<file path="config.mk">
export PLATFORM = asap7
export DESIGN_NAME = spi_slave_axis_rx
export DESIGN_NICKNAME = d
export VERILOG_FILES = /design/src/rtl/spi_slave_axis_rx.sv
export SDC_FILE = /design/constraint.sdc
export NUM_CORES = 1
export LEC_CHECK = 0
export ABC_AREA = 1
export BUFFER_PORTS_ARGS = -buffer_cell BUFx4_ASAP7_75t_R
export CAP_MARGIN = 20
export CORE_ASPECT_RATIO = 1.25
export CORE_MARGIN = 1
export CORE_UTILIZATION = 55
export CORNER = WC
export CTS_CLUSTER_SIZE = 30
export DETAILED_ROUTE_END_ITERATION = 8
export GPL_ROUTABILITY_DRIVEN = 0
export PLACE_DENSITY = 0.8
export SLEW_MARGIN = 30
export SYNTH_ARGS = -nofsm -noshare
export SYNTH_HDL_FRONTEND = slang
export SYNTH_SLANG_ARGS = --single-unit
</file>
<file path="constraint.sdc">
# times in ps, capacitances in fF
create_clock -name axi_aclk -period 583 [get_ports axi_aclk]
set_input_delay 58.3 -clock axi_aclk [delete_from_list [all_inputs] [get_ports axi_aclk]]
set_output_delay 58.3 -clock axi_aclk [all_outputs]
set_load 2 [all_outputs]
</file>
<file path="src/rtl/spi_slave_axis_rx.sv">
// SPI-slave receiver: oversamples SCLK/MOSI/CS_N in the AXI clock domain,
// deserialises words in any SPI mode and streams them out of an FWFT FIFO.
module spi_slave_axis_rx #(
   parameter int unsigned DATA_WIDTH  = 8,
   parameter int unsigned FIFO_DEPTH  = 16,
   parameter int unsigned CPOL        = 0,
   parameter int unsigned CPHA        = 0,
   parameter int unsigned MSB_FIRST   = 1,
   parameter int unsigned SYNC_STAGES = 2
) (
   input  logic                          axi_aclk,
   input  logic                          axi_aresetn,
   input  logic                          spi_clk,
   input  logic                          spi_mosi,
   input  logic                          spi_cs_n,
   output logic [DATA_WIDTH-1:0]         axis_tdata,
   output logic                          axis_tvalid,
   input  logic                          axis_tready,
   output logic                          axis_tlast,
   input  logic                          stat_clr,
   output logic                          overflow,
   output logic                          frame_err,
   output logic [15:0]                   drop_cnt,
   output logic [$clog2(FIFO_DEPTH):0]   fifo_level
);

   localparam int unsigned AW = $clog2(FIFO_DEPTH);
   localparam int unsigned LW = AW + 1;
   localparam int unsigned BW = $clog2(DATA_WIDTH);
   localparam int unsigned EW = DATA_WIDTH + 1;
   localparam bit SAMPLE_RISE = (CPOL == CPHA);

   typedef enum logic [1:0] {
      S_WAIT_IDLE = 2'd0,
      S_IDLE      = 2'd1,
      S_SHIFT     = 2'd2
   } state_t;

   logic [SYNC_STAGES-1:0] r_sclk_sync;
   logic [SYNC_STAGES-1:0] r_mosi_sync;
   logic [SYNC_STAGES-1:0] r_cs_sync;
   logic                   r_sclk_d;
   logic                   r_cs_d;

   state_t                 r_state;
   logic [BW-1:0]          r_bit_cnt;
   logic [DATA_WIDTH-1:0]  r_shreg;
   logic [DATA_WIDTH-1:0]  r_pend;
   logic                   r_pend_vld;

   logic [EW-1:0]          r_mem [FIFO_DEPTH];
   logic [AW-1:0]          r_wptr;
   logic [AW-1:0]          r_rptr;
   logic [LW-1:0]          r_level;

   logic                   r_overflow;
   logic                   r_frame_err;
   logic [15:0]            r_drop_cnt;

   logic                   w_sclk;
   logic                   w_mosi;
   logic                   w_cs;
   logic                   w_cs_rise;
   logic                   w_cs_fall;
   logic                   w_sample;
   logic                   w_word_done;
   logic                   w_ferr_ev;
   logic [DATA_WIDTH-1:0]  w_shift_next;
   logic                   w_push;
   logic                   w_push_last;
   logic                   w_full;
   logic                   w_pop;
   logic                   w_wr;
   logic                   w_drop;
   logic [EW-1:0]          w_head;

   // Input synchronisers plus one delay stage for edge detection
   always_ff @(posedge axi_aclk or negedge axi_aresetn) begin
      if (!axi_aresetn) begin
         r_sclk_sync <= '0;
         r_mosi_sync <= '0;
         r_cs_sync   <= '0;
         r_sclk_d    <= 1'b0;
         r_cs_d      <= 1'b0;
      end else begin
         r_sclk_sync <= {r_sclk_sync[SYNC_STAGES-2:0], spi_clk};
         r_mosi_sync <= {r_mosi_sync[SYNC_STAGES-2:0], spi_mosi};
         r_cs_sync   <= {r_cs_sync[SYNC_STAGES-2:0], spi_cs_n};
         r_sclk_d    <= w_sclk;
         r_cs_d      <= w_cs;
      end
   end

   assign w_sclk    = r_sclk_sync[SYNC_STAGES-1];
   assign w_mosi    = r_mosi_sync[SYNC_STAGES-1];
   assign w_cs      = r_cs_sync[SYNC_STAGES-1];
   assign w_cs_rise = w_cs & ~r_cs_d;
   assign w_cs_fall = ~w_cs & r_cs_d;
   assign w_sample  = (SAMPLE_RISE ? (w_sclk & ~r_sclk_d) : (~w_sclk & r_sclk_d)) & ~w_cs;

   assign w_shift_next = (MSB_FIRST != 0) ? {r_shreg[DATA_WIDTH-2:0], w_mosi}
                                          : {w_mosi, r_shreg[DATA_WIDTH-1:1]};

   // A CS edge outranks a coincident sample edge
   assign w_word_done = (r_state == S_SHIFT) & ~w_cs_rise & w_sample &
                        (r_bit_cnt == BW'(DATA_WIDTH - 1));
   assign w_ferr_ev   = (r_state == S_SHIFT) & w_cs_rise & (r_bit_cnt != '0);
   assign w_push      = ((r_state == S_SHIFT) & w_cs_rise & r_pend_vld) |
                        (w_word_done & r_pend_vld);
   assign w_push_last = w_cs_rise;

   // Frame state machine; the completed word waits in r_pend until the next
   // word or CS rise decides whether it is the last of the frame
   always_ff @(posedge axi_aclk or negedge axi_aresetn) begin
      if (!axi_aresetn) begin
         r_state    <= S_WAIT_IDLE;
         r_bit_cnt  <= '0;
         r_shreg    <= '0;
         r_pend     <= '0;
         r_pend_vld <= 1'b0;
      end else begin
         case (r_state)
            S_WAIT_IDLE: begin
               if (w_cs) r_state <= S_IDLE;
            end
            S_IDLE: begin
               if (w_cs_fall) begin
                  r_bit_cnt  <= '0;
                  r_shreg    <= '0;
                  r_pend_vld <= 1'b0;
                  r_state    <= S_SHIFT;
               end
            end
            S_SHIFT: begin
               if (w_cs_rise) begin
                  r_pend_vld <= 1'b0;
                  r_state    <= S_IDLE;
               end else if (w_sample) begin
                  r_shreg <= w_shift_next;
                  if (w_word_done) begin
                     r_pend     <= w_shift_next;
                     r_pend_vld <= 1'b1;
                     r_bit_cnt  <= '0;
                  end else begin
                     r_bit_cnt <= r_bit_cnt + BW'(1);
                  end
               end
            end
            default: r_state <= S_WAIT_IDLE;
         endcase
      end
   end

   assign w_full = (r_level == LW'(FIFO_DEPTH));
   assign w_pop  = axis_tvalid & axis_tready;
   assign w_wr   = w_push & (~w_full | w_pop);
   assign w_drop = w_push & w_full & ~w_pop;

   always_ff @(posedge axi_aclk) begin
      if (w_wr) r_mem[r_wptr] <= {w_push_last, r_pend};
   end

   always_ff @(posedge axi_aclk or negedge axi_aresetn) begin
      if (!axi_aresetn) begin
         r_wptr  <= '0;
         r_rptr  <= '0;
         r_level <= '0;
      end else begin
         if (w_wr)  r_wptr <= r_wptr + AW'(1);
         if (w_pop) r_rptr <= r_rptr + AW'(1);
         r_level <= r_level + LW'(w_wr) - LW'(w_pop);
      end
   end

   // Sticky status; an event coinciding with stat_clr wins
   always_ff @(posedge axi_aclk or negedge axi_aresetn) begin
      if (!axi_aresetn) begin
         r_overflow  <= 1'b0;
         r_frame_err <= 1'b0;
         r_drop_cnt  <= '0;
      end else begin
         if (w_drop) begin
            r_overflow <= 1'b1;
            if (stat_clr)                   r_drop_cnt <= 16'd1;
            else if (r_drop_cnt != 16'hFFFF) r_drop_cnt <= r_drop_cnt + 16'd1;
         end else if (stat_clr) begin
            r_overflow <= 1'b0;
            r_drop_cnt <= '0;
         end
         if (w_ferr_ev)     r_frame_err <= 1'b1;
         else if (stat_clr) r_frame_err <= 1'b0;
      end
   end

   assign w_head      = r_mem[r_rptr];
   assign axis_tvalid = (r_level != '0);
   assign axis_tdata  = axis_tvalid ? w_head[DATA_WIDTH-1:0] : '0;
   assign axis_tlast  = axis_tvalid & w_head[DATA_WIDTH];
   assign fifo_level  = r_level;
   assign overflow    = r_overflow;
   assign frame_err   = r_frame_err;
   assign drop_cnt    = r_drop_cnt;

endmodule

</file>
==> results.cfg, run 1 <==
[detailed_routing]
ant_nets = 0
drc_errors = 0
wl_per_cell_um = 2.28
drt_iter0_drc = 239
vias_per_cell = 7.70
wl_mm = 3.23
vias = 10900
first_pass_iters = 6

[layout]
fin_nets = 1273
diodes = 0
final_cells = 1419
drive_gt1_share_pct = 30.4
utilization_pct = 62.6
area_growth_pct = 11.4

[critical_path]
cp_top_family = buffers and inverters
crit_path_start = r_rptr[1]
crit_path_end = axis_tdata[2]
worst-path-buf-inv = 4
worstPathArrival_ps = 541
path_cells = INVx2 -> NAND2x2 -> BUFx6f -> BUFx6f -> OA211x2 -> AO221x1 -> AOI21x1 -> BUFx4f
worstReg2RegStart = fifo_level[3]
path_max_fanout = 6
start_kind = flop
rr_worst_depth = 11
crit_required_ps = 525
crit_path_end_kind = primary output
cp.depth = 8
max_stage_delay_ps = 106
cpMostUsedCell = BUFx6f
critical_path_class = reg -> out
slowest_stage = DFFASRHQNx1
rr_endpoint = fifo_level[4]
r2r_slack_ps = 26

[die]
coreArea_sq_um = 281
start_util_pct = 56.1
ios = 40
dieArea_sq_um = 359
die_x_um = 17.1
rows = 69
die_h_um = 20.9

[clock_tree]
cts_buffer_depth = 3
clock-sinks = 204
clkSlewWorstSetupHoldPaths_ps = 24
clockRootBuffer = BUFx4
cts_tree = built
clock_latency_ps = 141
cts-buffers-inserted = 24
h-tree-depth = 1

[timing]
timing.hold.ws_ps = 8.86
min_period_ps = 600
fin_ws_ps = -16.5
setup_viol = 9
timing.final.hold_violations = 0
tightest_slew_ps = 183
rsz0062_at_grt = yes
period_share_pct = 103
fin_skew_ps = 11.9
fmax_mhz = 1670
slew_headroom_pct = 42.9
drv_slew = 0

[power_and_ir_drop]
leakage_nw = 2140
vdd_drop_max_mv = 3.15
power_density_nw_per_um2 = 5660

[yosys]
synth-async-reset-ratio_pct = 29.4
synth.avg_cell_area_sq_um = 0.138
ys_seq_elements = 204
ys_types = 34
syn_inst = 1140
seq_area_frac_synth_pct = 41.1
syn_area_sq_um = 158
yosysWarnings = 1
synth_ff_type = DFFHQNx1

[outcome]
outcome = complete, but fails checks
violations = negative setup slack

[placement]
io_buffer_count = 39
dp_cells = 1336
dp_hpwl_mm = 2.00

[hold_path]
hp-class = in -> reg

[grt]
overflow = 0
grt_pass1_wl_mm = 5.11
grt_use_total_pct = 10.8
grt_pass1_vias = 10100
grt_max_degree = 61

[run]
maxCapViolCount = 0
## how the worst min path moves through the flow
stage	slack, ps	from	endpoint	cells past startpoint
after floorplan	30	axi_aresetn	drop_cnt[0]	0
after global placement	67	r_mosi_sync[0]	r_mosi_sync[1]	1
after detailed placement	69	r_mosi_sync[0]	r_mosi_sync[1]	1
after CTS	6	spi_mosi	r_mosi_sync[0]	4
after global routing	3	spi_mosi	r_mosi_sync[0]	4
final	9	spi_mosi	r_mosi_sync[0]	4
## worst register-to-register path, delay by kind of cell, from the launching register on
family          cells  stage delay, ps
compound gates      3             133
buf+inv             2              62
fa+ha+maj           1              36
flops               1             108
xor+xnor            1              49
simple gates        4             140
## what timing repair did
action / 4_1_cts / 5_1_grt
pin swaps: 19 / 8
hold endpoints to repair: 73 / 1
hold buffers: 15 / 1
setup endpoints to repair: 9 / 81
setup buffers: 3 / 2
cloned: 3 / 0
## power breakdown
| part | internal (mW) | switching (mW) |
|---|---|---|
| sequential | 0.308 | 0.00704 |
| clock | 0.146 | 0.113 |
| combinational | 0.226 | 0.193 |
| total | 0.680 | 0.312 |
## area by class of cell
cell class,instances,area [sq um]
tie,60,2.62
tap,138,4.02
multi-input combinational,771,80.4
inverter,75,3.92
fill,1311,105
clock inverter,2,0.117
sequential,204,64.7
clock buffer,40,5.86
timing repair buffer,129,13.9
## cells in the final DEF (no fill, tap or decap), types with 13 or more instances in the layout
master	count
DFFASRHQNx1	60
NAND2x2	115
AO21x1	236
OR3x1	170
TIEHIx1	60
OAI21x1	27
BUFx3	13
AOI21x1	15
BUFx6f	30
NOR2x1	37
AO221x1	18
DFFHQNx1	144
NAND2x1	44
BUFx4f	16
BUFx2	48
BUFx4	34
INVx1	59
BUFx8	23
OA21x2	31
OA211x2	24
## cells by family (layout without fill, tap and decap cells)
group | count (synthesis) | after routing | share of synthesized area [%]
other | 1 | 60 | 0.0278
XOR/XNOR | 11 | 11 | 1.12
flip-flops | 204 | 204 | 41.1
buffers and inverters | 165 | 246 | 8.09
adder cells (fa/ha/maj) | 1 | 1 | 0.130
AND/OR/NAND/NOR | 398 | 399 | 27.2
AO/OA/AOI/OAI | 360 | 360 | 22.4
## cell usage after synthesis, types with 2 or more instances
master | instances | share of area [%]
BUFx2 | 75 | 3.5
OA211x2 | 24 | 1.8
INVx8 | 4 | 0.37
AO21x1 | 236 | 13
BUFx12f | 11 | 1.8
NOR2x1 | 37 | 2.1
INVx2 | 5 | 0.19
OA21x2 | 31 | 2.0
NOR2x2 | 2 | 0.19
NAND3x2 | 3 | 0.56
XOR2x2 | 11 | 1.1
AND3x1 | 12 | 0.67
DFFASRHQNx1 | 60 | 14
OR3x1 | 170 | 9.4
AND2x2 | 9 | 0.50
OR4x1 | 2 | 0.13
DFFHQNx1 | 144 | 27
AO22x1 | 7 | 0.58
NAND2x1 | 46 | 2.6
NOR3x2 | 2 | 0.37
NAND2x2 | 112 | 10
INVx1 | 65 | 1.8
OAI21x1 | 27 | 2.0
AO221x1 | 18 | 1.7
AOI21x1 | 15 | 1.1
BUFx6f | 4 | 0.37
## metrics by stage
| step | total power, mW | instance area, sq um | TNS [ps] | worst slack, ps |
|---|---|---|---|---|
| after floorplan | 0.615 | 160 | 0 | 35.9 |
| after global placement | 0.698 | 163 | 0 | 16.5 |
| after detailed placement | 0.700 | 164 | 0 | 12.5 |
| after CTS | 0.991 | 173 | -77.0 | -14.6 |
| after global routing | 1.02 | 176 | -233 | -31.5 |
| final | 0.994 | 176 | -87.5 | -16.5 |
## metal layers
metal | GRT usage [%] | up-vias | routed length, um
M7 | 0 | - | 0
M6 | 0 | 0 | 0
M5 | 1.53 | 0 | 51
M4 | 2.00 | 69 | 392
M3 | 24.6 | 771 | 1740
M2 | 23.6 | 6007 | 1050
M1 | - | 4075 | -
## registers in the layout (all words and copies together), names as in the netlist, 3 cells and up
register and count:
r_mem 144, drop_cnt 16, r_pend 8, r_shreg 7, fifo_level 5, r_rptr 4
r_wptr 4, r_bit_cnt 3
Note: power is estimated with default switching activity, not from simulation.
==> run 2, diff against run 1 <==
--- a/config.mk
+++ b/config.mk
@@ -15,7 +15,8 @@
 export CTS_CLUSTER_SIZE = 30
 export DETAILED_ROUTE_END_ITERATION = 8
 export GPL_ROUTABILITY_DRIVEN = 0
-export PLACE_DENSITY = 0.8
+export PLACE_DENSITY = 0.83
+export RECOVER_POWER = 50
 export SLEW_MARGIN = 30
 export SYNTH_ARGS = -nofsm -noshare
 export SYNTH_HDL_FRONTEND = slang
==> constraint.sdc (replaced) <==
# times in ps, capacitances in fF
create_clock -name axi_aclk -period 550 [get_ports axi_aclk]
set_input_delay 55 -clock axi_aclk [delete_from_list [all_inputs] [get_ports axi_aclk]]
set_output_delay 55 -clock axi_aclk [all_outputs]
set_load 2 [all_outputs]
==> run 2 against run 1 <==
  * The flow finishes with violations (max-slew violations, negative setup slack)
  * Final area grew 1.7%
  * Global-route usage shrank 0.11 points
  * Clock-buffer cell count grew 1
  * Via count grew 1.1%
  * Sequential cell count is the same
  * Sequential power grew 6%
  * Register-to-register slack lost 15 ps
  * Non-clock buffer count grew 21
  * Combinational power grew 12%
  * Routed wire length grew 2.0%
  * Critical path type unchanged
  * Largest power group unchanged
  * Highest routed layer unchanged
==> results.cfg, run 2 (same netlist as run 1, synthesis figures left out) <==
[detailed_routing]
vias = 11000
wl_per_cell_um = 2.28
ant_nets = 0
drt_iter0_drc = 307
drc_errors = 0
vias_per_cell = 7.64
wl_mm = 3.30
first_pass_iters = 4

[clock_tree]
clkSlewWorstSetupHoldPaths_ps = 24
cts_tree = built
cts_buffer_depth = 3
clockRootBuffer = BUFx4
clock-sinks = 204
cts-buffers-inserted = 25
h-tree-depth = 1
clock_latency_ps = 142

[die]
die_x_um = 17.1
rows = 69
die_h_um = 20.9
start_util_pct = 56.1
dieArea_sq_um = 359
coreArea_sq_um = 281
ios = 40

[timing]
min_period_ps = 603
fin_ws_ps = -53.2
fin_skew_ps = 11.7
drv_slew = 61
tightest_slew_ps = 406
rsz0062_at_grt = yes
setup_viol = 9
timing.final.hold_violations = 0
period_share_pct = 110
slew_headroom_pct = -26.8
fmax_mhz = 1660

[layout]
diodes = 0
fin_nets = 1297
final_cells = 1446
post-route-cell-area_sq_um = 179
final_cell_mix = AO21x1 (236), OR3x1 (170), DFFHQNx1 (144), NAND2x2 (115), INVx1 (62)
area_growth_pct = 13.4
nFillCells = 1289
final_common_cell = AO21x1
drive_gt1_share_pct = 31.7
regMostFlops = r_mem
largest_reg_flops = 144

[critical_path]
start_kind = flop
path_max_fanout = 6
critical_path_class = reg -> out
crit_path_end_kind = primary output
worstPathArrival_ps = 548
crit_required_ps = 495

[placement]
place_area_sq_um = 165
dp_cells = 1345
io_buffer_count = 39
dp_hpwl_mm = 1.96

[outcome]
violations = max-slew violations, negative setup slack
outcome = complete, but fails checks

[power_and_ir_drop]
p_int_uw = 740
vdd_drop_max_mv = 3.76
p_comb_share_pct = 43.3
power_density_nw_per_um2 = 6070
sw_frac_of_total_pct = 31.5
p_sw_uw = 342
pwr-share-clk_pct = 26.0
seq_power_share_pct = 30.8
leakage_nw = 2210

[grt]
grt_pass1_vias = 10000
grt_use_total_pct = 10.6
overflow = 0
grt_max_degree = 61
grt_pass1_wl_mm = 5.04

[run]
maxCapViolCount = 0

[hold_path]
hp-class = in -> reg
==> run 2: cell count changes in the layout (fill, tap and decap cells not counted), sizes merged <==
cell,previous run,this run
BUF,169,191
INV,77,82
==> run 2: timing repair <==
item	CTS	global route
hold endpoints to repair	68	2
pin swaps	12	15
setup buffers	4	7
hold buffers	17	2
setup endpoints to repair	9	98
cloned	5	4
==> run 2: layout make-up <==
class	instances	area, sq um	area share (%)
repair buffers	150	16.3	9.10
multi-input cells	771	80.5	45.1
clock buffers	41	5.93	3.32
repair inverters	2	0.204	0.114
tie cells	60	2.62	1.47
inverters	75	3.98	2.23
clock inverters	5	0.350	0.196
flip-flops and latches	204	64.7	36.2
well taps	138	4.02	2.25
==> run 2: power groups by stage <==
stage,combinational [mW],sequential [mW],clock (mW)
finish,0.469,0.333,0.282
global route,0.483,0.334,0.294
CTS,0.451,0.333,0.282
detailed placement,0.396,0.345,0
global placement,0.395,0.344,0
floorplan,0.307,0.345,0
==> run 2: metrics by stage <==
step	hold slack [ps]	power (mW)	TNS (ps)	utilization (%)	setup slack [ps]
after floorplan	26.8	0.651	0	-	2.86
final	7.57	1.08	-368	63.6	-53.2
after CTS	0.142	1.07	-342	62.3	-43.7
after global routing	0.319	1.11	-524	63.6	-68.2
after global placement	68.0	0.739	0	58.5	23.8
after detailed placement	69.0	0.741	0	58.8	14.9
==> run 2: layer usage <==
| metal | up-vias | GRT usage [%] | wire length [um] |
|---|---|---|---|
| M6 | 0 | 0 | 0 |
| M5 | 0 | 1.60 | 44 |
| M2 | 6053 | 24.5 | 1110 |
| M4 | 60 | 1.69 | 378 |
| M1 | 4126 | - | - |
| M3 | 802 | 23.6 | 1770 |
| M7 | - | 0 | 0 |
==> run 2: critical path: stages (launching register included) <==
cell and delay, ps:
DFFASRHQNx1 95, BUFx6f 43, BUFx12f 30, BUFx6f 25, OR3x1 43, OA211x2 56, AO221x1 55, AOI21x1 25
BUFx6f 32
==> run 2: path summary, 6_finish.rpt <==
check / start / to / slack [ps] / depth (start not counted)
worst min register to register: r_mosi_sync[0] / r_mosi_sync[1] / 65 / 1
worst max register to register: r_bit_cnt[1] / r_mem[10][4] / 10 / 12
min in group asynchronous: axi_aresetn / drop_cnt[10] / 92 / 5
worst min-delay path: spi_cs_n / r_cs_sync[0] / 8 / 4
max in group asynchronous: axi_aresetn / fifo_level[4] / 357 / 5
worst max-delay path: r_rptr[0] / axis_tdata[1] / -53 / 8
==> run 3, diff against run 2 <==
--- a/config.mk
+++ b/config.mk
@@ -9,7 +9,7 @@
 export BUFFER_PORTS_ARGS = -buffer_cell BUFx4_ASAP7_75t_R
 export CAP_MARGIN = 20
 export CORE_ASPECT_RATIO = 1.25
-export CORE_MARGIN = 1
+export CORE_MARGIN = 1.5
 export CORE_UTILIZATION = 55
 export CORNER = WC
 export CTS_CLUSTER_SIZE = 30
==> run 3 against run 2 <==
  * Sequential cell count stayed put
  * Largest power group unchanged
  * Global-route usage is 0.74 points lower
  * Fmax is 1.1% higher
  * Clock-buffer cell count stayed put
  * Register-to-register slack worse by 49 ps
  * Critical endpoint is now axis_tlast
  * Highest routed layer unchanged
  * Critical path depth is 1 lower
  * Final area is 0.91% lower
  * The run still ends with max-slew violations, negative setup slack unresolved
==> results.cfg, run 3 (same netlist as run 1, synthesis figures left out) <==
[outcome]
outcome = complete, but fails checks
violations = max-slew violations, negative setup slack

[layout]
nFillCells = 1311
regMostFlops = r_mem
drive_gt1_share_pct = 30.9
final_common_cell = AO21x1
largest_reg_flops = 144
fin_nets = 1289
area_growth_pct = 12.3
diodes = 0
final_cell_mix = AO21x1 (236), OR3x1 (170), DFFHQNx1 (144), NAND2x2 (113), INVx1 (63)

[critical_path]
critical_path_class = reg -> out
rr_worst_depth = 12
rr_endpoint = r_mem[5][3]
r2r_slack_ps = -39
worstReg2RegStart = r_bit_cnt[1]
crit_path_start = r_rptr[0]
worstPathArrival_ps = 542
path_max_fanout = 8
crit_required_ps = 495
crit_path_end_kind = primary output
start_kind = flop

[timing]
slew_headroom_pct = -24.3
min_period_ps = 597
drv_slew = 61
fin_ws_ps = -46.7
setup_viol = 152
tightest_slew_ps = 398
rsz0062_at_grt = yes
period_share_pct = 108
fin_skew_ps = 11.4
fmax_mhz = 1680
timing.final.hold_violations = 0

[grt]
grt_pass1_wl_mm = 5.20
grt_use_total_pct = 9.91
grt_max_degree = 61
grt_pass1_vias = 10100
overflow = 0

[power_and_ir_drop]
power_density_nw_per_um2 = 6160
p_sw_uw = 339
p_total_mw = 1.09
sw_frac_of_total_pct = 31.1
vdd_drop_max_mv = 3.51
pwr-share-clk_pct = 26.7
p_int_uw = 750
leakage_nw = 2150
p_comb_share_pct = 42.8
seq_power_share_pct = 30.6

[placement]
dp_hpwl_mm = 2.02
io_buffer_count = 39
pre_cts_slack_ps = -3.89

[clock_tree]
cts_tree = built
clock_latency_ps = 140
h-tree-depth = 1
clock-sinks = 204
clockRootBuffer = BUFx4
clkSlewWorstSetupHoldPaths_ps = 25
cts-buffers-inserted = 25
cts_buffer_depth = 3

[detailed_routing]
wl_mm = 3.35
vias = 11000
drc_errors = 0
dr_wl_m4_um = 461
wl_per_cell_um = 2.33
drt_iter0_drc = 288
first_pass_iters = 5
wl_m3_mm = 1.75
wl_m2_mm = 1.08
vias_per_cell = 7.68
ant_nets = 0

[die]
coreArea_sq_um = 282
rows = 69
ios = 40
start_util_pct = 55.9
dieArea_sq_um = 398
die_h_um = 21.9
die_x_um = 18.1

[hold_path]
holdCritStartpoint = spi_mosi
hp-class = in -> reg
holdPathEnd = r_mosi_sync[0]
whs_path_depth = 4

[run]
maxCapViolCount = 0
==> run 3: cell count changes in the layout (fill, tap and decap cells not counted), sizes merged <==
cell     change
BUF          -5
CKINVDC      +1
NAND2        -1
INV          -4
==> run 3: per-stage QoR <==
stage | TNS, ps | hold slack, ps | util [%] | instances | cell area [sq um]
2_1_floorplan | 0 | 26.8 | - | 1199 | 160
3_3_place_gp | 0 | 67.4 | 58.2 | 1338 | 164
3_5_place_dp | -115 | 69.1 | 58.4 | 1342 | 164
4_1_cts | -349 | 1.19 | 62.0 | 1414 | 175
5_1_grt | -7468 | 3.83 | 62.8 | 1437 | 177
6_report | -4671 | 11.3 | 62.8 | 1437 | 177
==> run 3: area by class of cell <==
class	instances	area (sq um)	area share [%]
sequential	204	64.7	36.6
tap	138	4.02	2.27
clock buffer	41	6.24	3.53
clock inverter	4	0.233	0.132
multi-input combinational	770	80.0	45.2
timing repair buffer	145	15.1	8.54
tie	60	2.62	1.48
inverter	75	3.99	2.26
==> run 3: worst max-delay path by stage <==
stage                                to  slack [ps]  cells after the start
after floorplan           fifo_level[4]           3                     11
after global placement      r_mem[0][5]           6                     12
after detailed placement    r_mem[1][7]          -4                     12
after CTS                    axis_tlast         -43                      7
after global routing      axis_tdata[5]         -66                      7
final                        axis_tlast         -47                      7
==> run 3: routing by layer <==
metal / GRT usage, % / vias to the layer above / share of wire, %
M7: 0 / - / 0
M2: 22.7 / 6052 / 32
M5: 1.27 / 0 / 1.5
M6: 0 / 0 / 0
M3: 21.6 / 819 / 52
M4: 2.23 / 50 / 14
M1: - / 4108 / -
==> run 3: power by group through the flow <==
stage,sequential (mW),combinational [mW],clock [mW]
after floorplan,0.345,0.307,0
after global placement,0.343,0.403,0
after detailed placement,0.344,0.404,0
after CTS,0.333,0.458,0.291
after global routing,0.334,0.484,0.303
final,0.333,0.466,0.291
==> run 3: repair_timing <==
action | CTS | global route
hold endpoints to repair | 67 | 2
hold buffers | 14 | 2
setup endpoints to repair | 74 | 110
setup buffers | 8 | 6
gates cloned | 5 | 0
pin swaps | 14 | 21
==> run 3: worst max-delay path, cell delays in order (launching register included) <==
cell         delay (ps)
DFFASRHQNx1         100
BUFx6f               45
BUFx12f              32
OR3x1                43
OA211x2              52
AO221x1              55
AOI21x1              31
BUFx6f               36
